## src/rtl/bcd_to_bin.sv

```systemverilog
// Sequential packed-BCD to binary converter, one digit per clock, MSD first, start/busy/done handshake.
// Optional invalid-digit detection (err flag, result forced to 0) enabled by defining BCD_ERR_CHECK_EN.
module bcd_to_bin #(
  parameter int unsigned DIGITS = 4,
  parameter int unsigned BIN_W  = 14
) (
  input  logic                  clk,
  input  logic                  reset,
  input  logic                  start,
  input  logic [4*DIGITS-1:0]   bcd_in,
  output logic [BIN_W-1:0]      bin_out,
  output logic                  busy,
  output logic                  done,
  output logic                  err
);

  localparam int unsigned IN_W  = 4 * DIGITS;
  localparam int unsigned CNT_W = (DIGITS > 1) ? $clog2(DIGITS) : 1;
  localparam int unsigned MUL_W = BIN_W + 4;

  typedef enum logic {IDLE, CONV} state_t;

  state_t             state_q, state_d;
  logic [IN_W-1:0]    sreg_q, sreg_d;
  logic [BIN_W-1:0]   acc_q, acc_d;
  logic [CNT_W-1:0]   cnt_q, cnt_d;
  logic [BIN_W-1:0]   bin_q, bin_d;
  logic               busy_q, busy_d;
  logic               done_q, done_d;
  logic               err_q, err_d;

  logic [3:0]         digit_c;
  logic [MUL_W-1:0]   acc_x10_c;
  logic [BIN_W-1:0]   acc_step_c;
  logic               bad_c;

  // Next-state and datapath: acc*10 built from two shifts, widened then truncated.
  always_comb begin
    state_d    = state_q;
    sreg_d     = sreg_q;
    acc_d      = acc_q;
    cnt_d      = cnt_q;
    bin_d      = bin_q;
    busy_d     = busy_q;
    done_d     = 1'b0;
    err_d      = err_q;
    digit_c    = sreg_q[IN_W-1 -: 4];
    acc_x10_c  = (MUL_W'(acc_q) << 3) + (MUL_W'(acc_q) << 1);
    acc_step_c = BIN_W'(acc_x10_c + MUL_W'(digit_c));
    bad_c      = 1'b0;
`ifdef BCD_ERR_CHECK_EN
    for (int unsigned i = 0; i < DIGITS; i++) begin
      if (bcd_in[4*i +: 4] > 4'd9) bad_c = 1'b1;
    end
`endif

    case (state_q)
      IDLE: begin
        if (start) begin
          sreg_d  = bcd_in;
          acc_d   = '0;
          cnt_d   = '0;
          busy_d  = 1'b1;
          err_d   = bad_c;
          state_d = CONV;
        end
      end
      CONV: begin
        acc_d  = acc_step_c;
        sreg_d = sreg_q << 4;
        cnt_d  = cnt_q + CNT_W'(1);
        if (cnt_q == CNT_W'(DIGITS - 1)) begin
          bin_d   = err_q ? '0 : acc_step_c;
          done_d  = 1'b1;
          busy_d  = 1'b0;
          state_d = IDLE;
        end
      end
      default: state_d = IDLE;
    endcase
  end

  always_ff @(posedge clk or negedge reset) begin
    if (!reset) begin
      state_q <= IDLE;
      sreg_q  <= '0;
      acc_q   <= '0;
      cnt_q   <= '0;
      bin_q   <= '0;
      busy_q  <= 1'b0;
      done_q  <= 1'b0;
      err_q   <= 1'b0;
    end else begin
      state_q <= state_d;
      sreg_q  <= sreg_d;
      acc_q   <= acc_d;
      cnt_q   <= cnt_d;
      bin_q   <= bin_d;
      busy_q  <= busy_d;
      done_q  <= done_d;
      err_q   <= err_d;
    end
  end

  assign bin_out = bin_q;
  assign busy    = busy_q;
  assign done    = done_q;
`ifdef BCD_ERR_CHECK_EN
  assign err     = err_q;
`else
  assign err     = 1'b0;
`endif

endmodule
```

## config.mk

```make
export PLATFORM = asap7
export DESIGN_NAME = bcd_to_bin
export DESIGN_NICKNAME = d
export VERILOG_FILES = /design/src/rtl/bcd_to_bin.sv
export SDC_FILE = /design/constraint.sdc
export NUM_CORES = 1
export LEC_CHECK = 0
export BUFFER_PORTS_ARGS = -buffer_cell BUFx2_ASAP7_75t_R
export CORE_MARGIN = 1
export CORE_UTILIZATION = 42
export CORNER = TC
export DETAILED_ROUTE_END_ITERATION = 12
export SLEW_MARGIN = 20
export SYNTH_ARGS = -nofsm -noshare
export SYNTH_HDL_FRONTEND = slang
export SYNTH_SLANG_ARGS = --single-unit
```

## constraint.sdc

```tcl
# times in ps, capacitances in fF
create_clock -name clk -period 1043 [get_ports clk]
set_input_delay 0 -clock clk [delete_from_list [all_inputs] [get_ports clk]]
set_output_delay 0 -clock clk [all_outputs]
set_load 3 [all_outputs]
```

Yosys cells after proc, flatten, opt, wreduce, memory -nomap -nowiden
Index checks and enable logic that the tools add are counted.

word-level totals
  bits in registers = 48
  input port bits = 19
  output and inout bits = 17
  word-level logic and storage cells = 30

operators by class
  add/sub/neg operators = 3
  equality and inequality tests = 3
  muxes and demuxes = 14
  bitwise gates (word level) = 1
  reduce and logical (&&, ||, !) cells = 2

operators with widths
  kind                                                   number
  one-hot mux 16 bit (2 select lines)                    1
  one-hot mux 13 bit (2 select lines)                    1
  2-to-1 mux 16 bit                                      1
  adder 14 bit                                           1
  adder 14 x 4 -> 14 bit                                 1
  2-to-1 mux 13 bit                                      1
  2-to-1 mux 1 bit                                       6
  one-hot mux 1 bit (2 select lines)                     2
  one-hot mux 2 bit (2 select lines)                     1
  AND reduction 2 bit                                    2
  adder 2 x 1 -> 2 bit, second input constant            1
  equality test 2 bit, second input constant             1
  2-to-1 mux 2 bit                                       1
  inequality test 2 x 1 -> 1 bit, second input constant  1
  inequality test 2 bit, second input constant           1
  inverter 1 bit                                         1

Depth between registers and ports, before layout
Gate-level depths: netlist of run 1.

  word-level depth = 3
  mapped depth = 10
  mapped depth without buffers = 9

Worst setup path after synthesis of run 1
No wires, ideal clock.

  path kind = flip-flop to flip-flop
  start point = register acc_q[6]
  end point = register acc_q[11]
  library setup time = 18.5 ps
  data arrival time = 435.6 ps
  required time = 1,024.5 ps
  slack = 589.0 ps
  cell stages (with the launch flop) = 11
  buffers on the path = 1
  period minus slack after synthesis = 454.0 ps
  cells stage by stage = DFFASRHQNx1 -> BUFx2 -> NOR2x1 -> FAx1 -> OR3x1 -> AND2x2 -> AO31x2 -> AOI211x1 -> AO211x2 -> AND4x1 -> OR3x2

on the way
  word-level cells in the longest chain between the ends = 3

ends and longest elaborated chain
  what                                 RTL line  text
  from (decl)                          25        logic [BIN_W-1:0] acc_q, acc_d;
  from (signal assigned)               87        acc_q <= '0;
  from (signal assigned)               96        acc_q <= acc_d;
  adder 14 bit                         48        acc_x10_c = (MUL_W'(acc_q) << 3) + (MUL_W'(acc_q) << 1);
  adder 14 x 4 -> 14 bit               49        acc_step_c = BIN_W'(acc_x10_c + MUL_W'(digit_c));
  one-hot mux 13 bit (2 select lines)  57        case (state_q)

No other way between the ends.
A chain may end at the register's enable or synchronous reset.

Worst setup path in the final report of run 1
  start point = register acc_q[5]
  end point = register acc_q[11]

The elaborated chain is that of the path after synthesis.

==> results of run 1 <==
layout by cell type (no fill, tap or decap), types with 2 or more instances in the layout:
| cell type | count |
|---|---|
| XNOR2x1 | 4 |
| XOR2x2 | 9 |
| BUFx2 | 72 |
| BUFx4 | 5 |
| NOR2x1 | 13 |
| OR3x1 | 16 |
| OR4x1 | 4 |
| OR2x2 | 9 |
| AND2x2 | 18 |
| AND3x1 | 19 |
| TIEHIx1 | 48 |
| AO22x1 | 2 |
| OAI21x1 | 5 |
| DFFASRHQNx1 | 48 |
| AO21x1 | 27 |
| BUFx6f | 2 |
| NAND2x1 | 27 |
| AOI21x1 | 16 |
| OA21x2 | 18 |
| MAJx2 | 5 |
| OA211x2 | 18 |
| OAI22x1 | 2 |
| INVx1 | 36 |
| XNOR2x2 | 14 |
| AO211x2 | 2 |
| OA22x2 | 3 |
| FAx1 | 3 |
| AOI211x1 | 4 |
logic make-up (layout without fill, tap and decap cells):
group                      Yosys count  in the layout  synth area share
AOI/OAI and AO/OA                  102            102             0.239
xor gates and xnor gates            27             27            0.0888
adders and majority gates            8              8            0.0257
buffers and inverters               62            120            0.0773
DFF                                 48             48             0.368
other                                2             49           0.00177
and+or+nand+nor                    110            110             0.199
cell type report:
type | instances | area [sq um] | share of cell area
Multi-Input combinational cell | 247 | 27.3 | 0.471
Sequential cell | 48 | 18.2 | 0.314
Timing Repair Buffer | 75 | 5.63 | 0.0971
Tap cell | 78 | 2.27 | 0.0392
Tie cell | 49 | 2.14 | 0.0370
Inverter | 37 | 1.63 | 0.0282
Clock buffer | 5 | 0.510 | 0.00880
Clock inverter | 3 | 0.277 | 0.00478
timing repair:
action                    in CTS  in global routing
resized for setup              0                  0
hold buffers                  37                  1
hold endpoints to repair      64                  1
sequential cells by signal (all words and copies together) (netlist names):
name     cells
sreg_q      16
bin_out     14
acc_q       13
cnt_q        2
busy         1
done         1
state_q      1
routing by layer:
layer  part of all wire  GRT usage  wire [um]
M4                0.072     0.0176         69
M6                    0          0          0
M2                 0.40      0.170        383
M3                 0.50      0.153        484
M7                    0          0          0
M5                0.024     0.0172         23
worst max-delay path: cells and delay by family, from the launching register on:
family / cells / cell delay [ps]
compound gates: 3 / 85
fa+ha+maj: 1 / 123
buf+inv: 1 / 47
flops: 1 / 106
simple gates: 4 / 121
stage by stage:
step	cells	cell area, sq um	setup WS (ps)	util
after floorplan	406	51.5	589	-
after global placement	494	54.1	553	0.476
after detailed placement	494	54.1	541	0.476
after CTS	539	57.6	540	0.507
after global routing	542	58.0	516	0.510
final	542	58.0	541	0.510
power breakdown:
part | switching (uW) | leakage (uW) | internal [uW]
clock network | 19.4 | 0.000929 | 10.3
registers | 38.4 | 0.00830 | 94.3
logic | 163 | 0.0287 | 174
worst max path at each step:
stage,startpoint,endpoint,slack (ps),depth (start not counted)
final,acc_q[5],acc_q[11],541,9
after global routing,acc_q[6],acc_q[11],516,9
after CTS,state_q,bin_out[13],540,6
after detailed placement,state_q,bin_out[13],541,6
after global placement,state_q,bin_out[13],553,6
after floorplan,acc_q[6],acc_q[11],589,10
==> report_table.html, run 1 <==
<table>
<tr><th>Metric</th><th>Value</th></tr>
<tr><th colspan="2">Setup path</th></tr>
<tr><td>Largest driver fanout on the critical path</td><td>13</td></tr>
<tr><td>CP startpoint kind</td><td>flip-flop</td></tr>
<tr><td>Arrival time at the worst endpoint</td><td>545 ps</td></tr>
<tr><td>Cell depth of the worst flop-to-flop path</td><td>9</td></tr>
<tr><td>Required time at the worst-slack endpoint</td><td>1086 ps</td></tr>
<tr><td>Sequence of cells on the critical path</td><td>INVx2 -&gt; FAx1 -&gt; OR3x1 -&gt; AND2x2 -&gt; AO31x2 -&gt; AOI211x1 -&gt; AO211x2 -&gt; AND4x1 -&gt; OR3x2</td></tr>
<tr><td>Largest stage delay, worst path</td><td>123 ps</td></tr>
<tr><td>Worst reg2reg startpoint</td><td>acc_q[5]</td></tr>
<tr><td>Critical-path top delay cell</td><td>FAx1</td></tr>
<tr><td>Endpoint of the worst-slack reg-to-reg timing path</td><td>acc_q[11]</td></tr>
<tr><td>Register-to-Register Setup Slack</td><td>541 ps</td></tr>
<tr><td>Setup Crit Path Kind</td><td>flip-flop to flip-flop</td></tr>
<tr><td>Type of destination of the critical path</td><td>flip-flop</td></tr>
<tr><th colspan="2">STA</th></tr>
<tr><td>Worst Clk Skew</td><td>4.07 ps</td></tr>
<tr><td>Final setup violation count</td><td>0</td></tr>
<tr><td>Hold Vio Cnt, Final</td><td>0</td></tr>
<tr><td>Post-layout min period</td><td>502 ps</td></tr>
<tr><td>Max transition margin</td><td>0.502</td></tr>
<tr><td>Unrepaired setup endpoints after global routing</td><td>false</td></tr>
<tr><td>Worst hold slack</td><td>3.04 ps</td></tr>
<tr><td>Final period utilization</td><td>0.481</td></tr>
<tr><td>Measured slew at the worst slew-check pin</td><td>159 ps</td></tr>
<tr><td>Max-slew violation total from the final report</td><td>0</td></tr>
<tr><td>Maximum operating frequency</td><td>1990 MHz</td></tr>
<tr><td>Setup total negative slack</td><td>0 ps</td></tr>
<tr><th colspan="2">Floorplan</th></tr>
<tr><td>Rows</td><td>39</td></tr>
<tr><td>Overall die width</td><td>12.8 um</td></tr>
<tr><td>Count of pins on the block boundary</td><td>36</td></tr>
<tr><td>Die Ht</td><td>12.8 um</td></tr>
<tr><td>Die outline area</td><td>165 sq um</td></tr>
<tr><td>Initial Utilization</td><td>0.434</td></tr>
<tr><td>Placeable core region</td><td>114 sq um</td></tr>
<tr><th colspan="2">Clock tree</th></tr>
<tr><td>Post-CTS setup repair buffer count</td><td>0</td></tr>
<tr><td>H-tree depth</td><td>2</td></tr>
<tr><td>Source-to-sink clock delay at the later pin of the worst-skew pair</td><td>59 ps</td></tr>
<tr><td>Worst-path clk slew</td><td>30 ps</td></tr>
<tr><td>Clock tree from TritonCTS</td><td>built</td></tr>
<tr><td>Library cell used as clock root buffer</td><td>BUFx4</td></tr>
<tr><td>TritonCTS sink count</td><td>48</td></tr>
<tr><td>Total CTS buffers</td><td>5</td></tr>
<tr><td>Maximum number of buffers from clock root to sink</td><td>2</td></tr>
<tr><th colspan="2">GRT</th></tr>
<tr><td>Largest net degree at the start of global routing</td><td>36</td></tr>
<tr><td>Aggregate global-route resource usage</td><td>0.0737</td></tr>
<tr><td>Number of global-route vias before repair</td><td>3334</td></tr>
<tr><td>Overflow left after global routing</td><td>0</td></tr>
<tr><td>Wire length of the first global-routing pass</td><td>1590 um</td></tr>
<tr><th colspan="2">Final layout</th></tr>
<tr><td>Fraction of final layout cells sized beyond drive strength 1</td><td>0.399</td></tr>
<tr><td>Diodes inserted</td><td>0</td></tr>
<tr><td>Fill cell instance count of the final layout</td><td>609</td></tr>
<tr><td>Net count of the finished layout</td><td>485</td></tr>
<tr><td>Syn-to-layout area delta</td><td>17.3%</td></tr>
<tr><th colspan="2">Synth</th></tr>
<tr><td>Post-Synthesis Mean Instance Area</td><td>0.138 sq um</td></tr>
<tr><td>Synth top cells by count</td><td>48 x DFFASRHQNx1, 36 x INVx1, 27 x AO21x1, 27 x NAND2x1, 19 x AND3x1</td></tr>
<tr><td>Dominant cells by area after synthesis</td><td>DFFASRHQNx1 37%, AO21x1 4.8%, NAND2x1 4.8%</td></tr>
<tr><td>Count of cell types in the netlist</td><td>40</td></tr>
<tr><td>Top FF cell, synth</td><td>DFFASRHQNx1</td></tr>
<tr><td>Synth Register Bits</td><td>48</td></tr>
<tr><td>Number of warning messages in the yosys log</td><td>1</td></tr>
<tr><td>Gate count of the mapped netlist</td><td>359</td></tr>
<tr><td>Top cell type by total area after synthesis</td><td>DFFASRHQNx1</td></tr>
<tr><td>Sequential cell area fraction in the yosys report</td><td>0.368</td></tr>
<tr><td>Share of the synthesized area in the top cell type</td><td>0.368</td></tr>
<tr><td>Most common cell in the netlist</td><td>DFFASRHQNx1</td></tr>
<tr><td>Post-synthesis cell area</td><td>49.4 sq um</td></tr>
<tr><td>Share of synthesized registers carrying an async set or reset</td><td>1.00</td></tr>
<tr><th colspan="2">Pwr</th></tr>
<tr><td>Total power density per cell area</td><td>8630 mW/mm^2</td></tr>
<tr><td>Standby leakage power</td><td>0.0379 uW</td></tr>
<tr><td>Peak VDD IR</td><td>3040 uV</td></tr>
<tr><td>Total design power</td><td>500 uW</td></tr>
<tr><th colspan="2">Placed design</th></tr>
<tr><td>Final Wtd Congestion</td><td>0.522</td></tr>
<tr><td>Count of buffers inserted at the top-level ports</td><td>34</td></tr>
<tr><td>Half-perimeter wire length after detailed placement</td><td>686 um</td></tr>
<tr><th colspan="2">Route</th></tr>
<tr><td>Residual antenna-violating net count after detailed routing</td><td>0</td></tr>
<tr><td>DRT Pass-1 Iters</td><td>3</td></tr>
<tr><td>Count of unresolved DRC violations after routing</td><td>0</td></tr>
<tr><td>Wirelength, routed</td><td>961 um</td></tr>
<tr><td>Total via count after detailed routing</td><td>3475</td></tr>
<tr><td>Routed via count divided by cell count</td><td>6.41</td></tr>
<tr><td>Average wire per cell in the routed design</td><td>1.77 um</td></tr>
<tr><td>Drt initial violations</td><td>92</td></tr>
<tr><th colspan="2">Hold path</th></tr>
<tr><td>Hold Path Depth</td><td>4</td></tr>
<tr><td>Destination of the worst hold path</td><td>sreg_q[0]</td></tr>
<tr><td>Source of the worst hold timing path</td><td>bcd_in[0]</td></tr>
<tr><td>Kind of path behind the tightest hold check</td><td>input port to flip-flop</td></tr>
<tr><th colspan="2">Flow run</th></tr>
<tr><td>Max-Cap Viols</td><td>0</td></tr>
<tr><th colspan="2">Status</th></tr>
<tr><td>Outcome</td><td>finished, final reports clean</td></tr>
</table>
(Power assumes the default switching activity.)
==> inputs of run 2 (changes only) <==
Clock period 1043 ps to 510 ps, I/O delays scaled along.
==> run 2 against run 1 <==
Compared with the run above: critical path depth shrank 1; first-iteration DRC count shrank 5.4%; core utilization grew 0.42 points; cell area grew 0.83%; via count grew 1.8%; global-route usage grew 0.090 points; largest cell class unchanged; maximum frequency grew 17%.
==> report_table.html, run 2 (same netlist as run 1, synthesis figures left out) <==
<table>
<tr><th>Metric</th><th>Value</th></tr>
<tr><th colspan="2">Final layout</th></tr>
<tr><td>Fill cell instance count of the final layout</td><td>607</td></tr>
<tr><td>Net count of the finished layout</td><td>491</td></tr>
<tr><td>Post-layout instance area</td><td>58.5 sq um</td></tr>
<tr><td>Most common cell after layout, fill and taps aside</td><td>BUFx2</td></tr>
<tr><td>Multi-input combinational cell area</td><td>27.3 sq um</td></tr>
<tr><td>Number of flip-flops in the largest register</td><td>16</td></tr>
<tr><td>Syn-to-layout area delta</td><td>18.3%</td></tr>
<tr><td>FF/Latch Area</td><td>18.2 sq um</td></tr>
<tr><td>Diodes inserted</td><td>0</td></tr>
<tr><td>Finished Layout Cells</td><td>548</td></tr>
<tr><td>Register with the highest flop count</td><td>sreg_q</td></tr>
<tr><td>Commonest cells after routing, fill and taps aside</td><td>72 x BUFx2, 48 x DFFASRHQNx1, 48 x TIEHIx1, 36 x INVx1</td></tr>
<tr><td>Fraction of final layout cells sized beyond drive strength 1</td><td>0.406</td></tr>
<tr><th colspan="2">Flow run</th></tr>
<tr><td>Max-Cap Viols</td><td>0</td></tr>
<tr><th colspan="2">STA</th></tr>
<tr><td>Measured slew at the worst slew-check pin</td><td>173 ps</td></tr>
<tr><td>Hold Vio Cnt, Final</td><td>0</td></tr>
<tr><td>Final period utilization</td><td>0.838</td></tr>
<tr><td>Max-slew violation total from the final report</td><td>0</td></tr>
<tr><td>Unrepaired setup endpoints after global routing</td><td>false</td></tr>
<tr><td>Max transition margin</td><td>0.458</td></tr>
<tr><td>Post-layout min period</td><td>427 ps</td></tr>
<tr><td>Setup total negative slack</td><td>0 ps</td></tr>
<tr><td>Final setup violation count</td><td>0</td></tr>
<tr><td>Worst hold slack</td><td>3.14 ps</td></tr>
<tr><td>Worst Clk Skew</td><td>4.68 ps</td></tr>
<tr><td>Maximum operating frequency</td><td>2340 MHz</td></tr>
<tr><th colspan="2">Setup path</th></tr>
<tr><td>Cell depth of the worst flop-to-flop path</td><td>8</td></tr>
<tr><td>Sequence of cells on the critical path</td><td>FAx1 -&gt; FAx1 -&gt; OA21x2 -&gt; OA21x2 -&gt; OA22x2 -&gt; OA21x2 -&gt; XOR2x2 -&gt; OA21x2</td></tr>
<tr><td>Endpoint of the worst-slack reg-to-reg timing path</td><td>bin_out[8]</td></tr>
<tr><td>Critical path buffers and inverters</td><td>0</td></tr>
<tr><td>Worst reg2reg startpoint</td><td>acc_q[0]</td></tr>
<tr><td>Setup Crit Path Kind</td><td>flip-flop to flip-flop</td></tr>
<tr><td>CP startpoint kind</td><td>flip-flop</td></tr>
<tr><td>Register-to-Register Setup Slack</td><td>83 ps</td></tr>
<tr><td>Critical-path top delay cell</td><td>FAx1</td></tr>
<tr><td>Largest stage delay, worst path</td><td>112 ps</td></tr>
<tr><td>Largest driver fanout on the critical path</td><td>6</td></tr>
<tr><td>Family with the most delay on the worst path</td><td>adder cells</td></tr>
<tr><td>Crit-path most repeated cell</td><td>OA21x2</td></tr>
<tr><td>Arrival time at the worst endpoint</td><td>471 ps</td></tr>
<tr><td>Type of destination of the critical path</td><td>flip-flop</td></tr>
<tr><td>Required time at the worst-slack endpoint</td><td>553 ps</td></tr>
<tr><th colspan="2">Clock tree</th></tr>
<tr><td>Hold-fix buffer count after cts</td><td>36</td></tr>
<tr><td>Post-CTS setup repair buffer count</td><td>0</td></tr>
<tr><td>Post-CTS resize count</td><td>0</td></tr>
<tr><td>Total CTS buffers</td><td>5</td></tr>
<tr><td>Source-to-sink clock delay at the later pin of the worst-skew pair</td><td>59 ps</td></tr>
<tr><td>TritonCTS sink count</td><td>48</td></tr>
<tr><td>Worst-path clk slew</td><td>29 ps</td></tr>
<tr><td>H-tree depth</td><td>2</td></tr>
<tr><td>Maximum number of buffers from clock root to sink</td><td>2</td></tr>
<tr><td>Library cell used as clock root buffer</td><td>BUFx4</td></tr>
<tr><td>Clock tree from TritonCTS</td><td>built</td></tr>
<tr><th colspan="2">Placed design</th></tr>
<tr><td>Placed Area</td><td>54.8 sq um</td></tr>
<tr><td>Placed cells</td><td>502</td></tr>
<tr><td>Final Wtd Congestion</td><td>0.539</td></tr>
<tr><td>Count of buffers inserted at the top-level ports</td><td>34</td></tr>
<tr><td>Half-perimeter wire length after detailed placement</td><td>694 um</td></tr>
<tr><th colspan="2">Route</th></tr>
<tr><td>Average wire per cell in the routed design</td><td>1.79 um</td></tr>
<tr><td>DRT Pass-1 Iters</td><td>3</td></tr>
<tr><td>Drt initial violations</td><td>87</td></tr>
<tr><td>Residual antenna-violating net count after detailed routing</td><td>0</td></tr>
<tr><td>Total via count after detailed routing</td><td>3537</td></tr>
<tr><td>Count of unresolved DRC violations after routing</td><td>0</td></tr>
<tr><td>Wirelength, routed</td><td>980 um</td></tr>
<tr><td>Routed via count divided by cell count</td><td>6.45</td></tr>
<tr><th colspan="2">Hold path</th></tr>
<tr><td>Kind of path behind the tightest hold check</td><td>input port to flip-flop</td></tr>
<tr><td>Hold Path Depth</td><td>4</td></tr>
<tr><td>Destination of the worst hold path</td><td>sreg_q[1]</td></tr>
<tr><td>Source of the worst hold timing path</td><td>bcd_in[1]</td></tr>
<tr><th colspan="2">Floorplan</th></tr>
<tr><td>Rows</td><td>39</td></tr>
<tr><td>Die Ht</td><td>12.8 um</td></tr>
<tr><td>Initial Utilization</td><td>0.434</td></tr>
<tr><td>Die outline area</td><td>165 sq um</td></tr>
<tr><td>Count of pins on the block boundary</td><td>36</td></tr>
<tr><td>Overall die width</td><td>12.8 um</td></tr>
<tr><td>Placeable core region</td><td>114 sq um</td></tr>
<tr><th colspan="2">Pwr</th></tr>
<tr><td>Standby leakage power</td><td>0.0385 uW</td></tr>
<tr><td>Peak VDD IR</td><td>5690 uV</td></tr>
<tr><td>Total design power</td><td>1030 uW</td></tr>
<tr><td>Total power density per cell area</td><td>17700 mW/mm^2</td></tr>
<tr><th colspan="2">GRT</th></tr>
<tr><td>Number of global-route vias before repair</td><td>3291</td></tr>
<tr><td>Wire length of the first global-routing pass</td><td>1590 um</td></tr>
<tr><td>Aggregate global-route resource usage</td><td>0.0746</td></tr>
<tr><td>Overflow left after global routing</td><td>0</td></tr>
<tr><td>Largest net degree at the start of global routing</td><td>34</td></tr>
<tr><th colspan="2">Status</th></tr>
<tr><td>Outcome</td><td>finished, final reports clean</td></tr>
</table>
==> run 2: cell types whose count changed in the layout (fill, tap and decap cells not counted), sizes merged <==
cell	delta
BUF	+7
INV	-1
==> run 2: through the flow <==
stage / utilization / worst slack [ps]
after floorplan: - / 56.0
after detailed placement: 0.482 / 85.0
after global placement: 0.482 / 98.7
final: 0.514 / 82.6
after global routing: 0.514 / 67.0
after CTS: 0.513 / 82.4
==> run 2: power breakdown <==
part | internal [uW] | switching (uW)
sequential | 193 | 61.1
clock | 26.5 | 38.6
combinational | 364 | 351
==> run 2: per-layer routing <==
layer	track usage	routed length [um]
M7	0	0
M6	0	0
M5	0.0202	26
M4	0.0169	58
M3	0.150	484
M2	0.177	411
==> run 2: how the worst max path moves through the flow <==
stage                            end  startpoint  cells after the start  slack (ps)
after floorplan            acc_q[11]    acc_q[6]                     10          56
after global placement      acc_q[8]    acc_q[0]                      8          99
after detailed placement    acc_q[8]    acc_q[0]                      8          85
after CTS                 bin_out[8]    acc_q[0]                      8          82
after global routing      bin_out[8]    acc_q[0]                      8          67
final                     bin_out[8]    acc_q[0]                      8          83
==> run 2: area by class of cell <==
| class | count | area share |
|---|---|---|
| clock buffer | 6 | 0.0117 |
| inverter | 37 | 0.0279 |
| timing repair buffer | 81 | 0.103 |
| tap | 78 | 0.0389 |
| clock inverter | 2 | 0.00299 |
| tie | 49 | 0.0367 |
| sequential | 48 | 0.311 |
| multi-input combinational | 247 | 0.467 |
==> run 2: tightest hold or removal path, cell delays in order <==
cell     delay (ps)
BUFx2            15
BUFx2            17
BUFx2            17
OA211x2          30
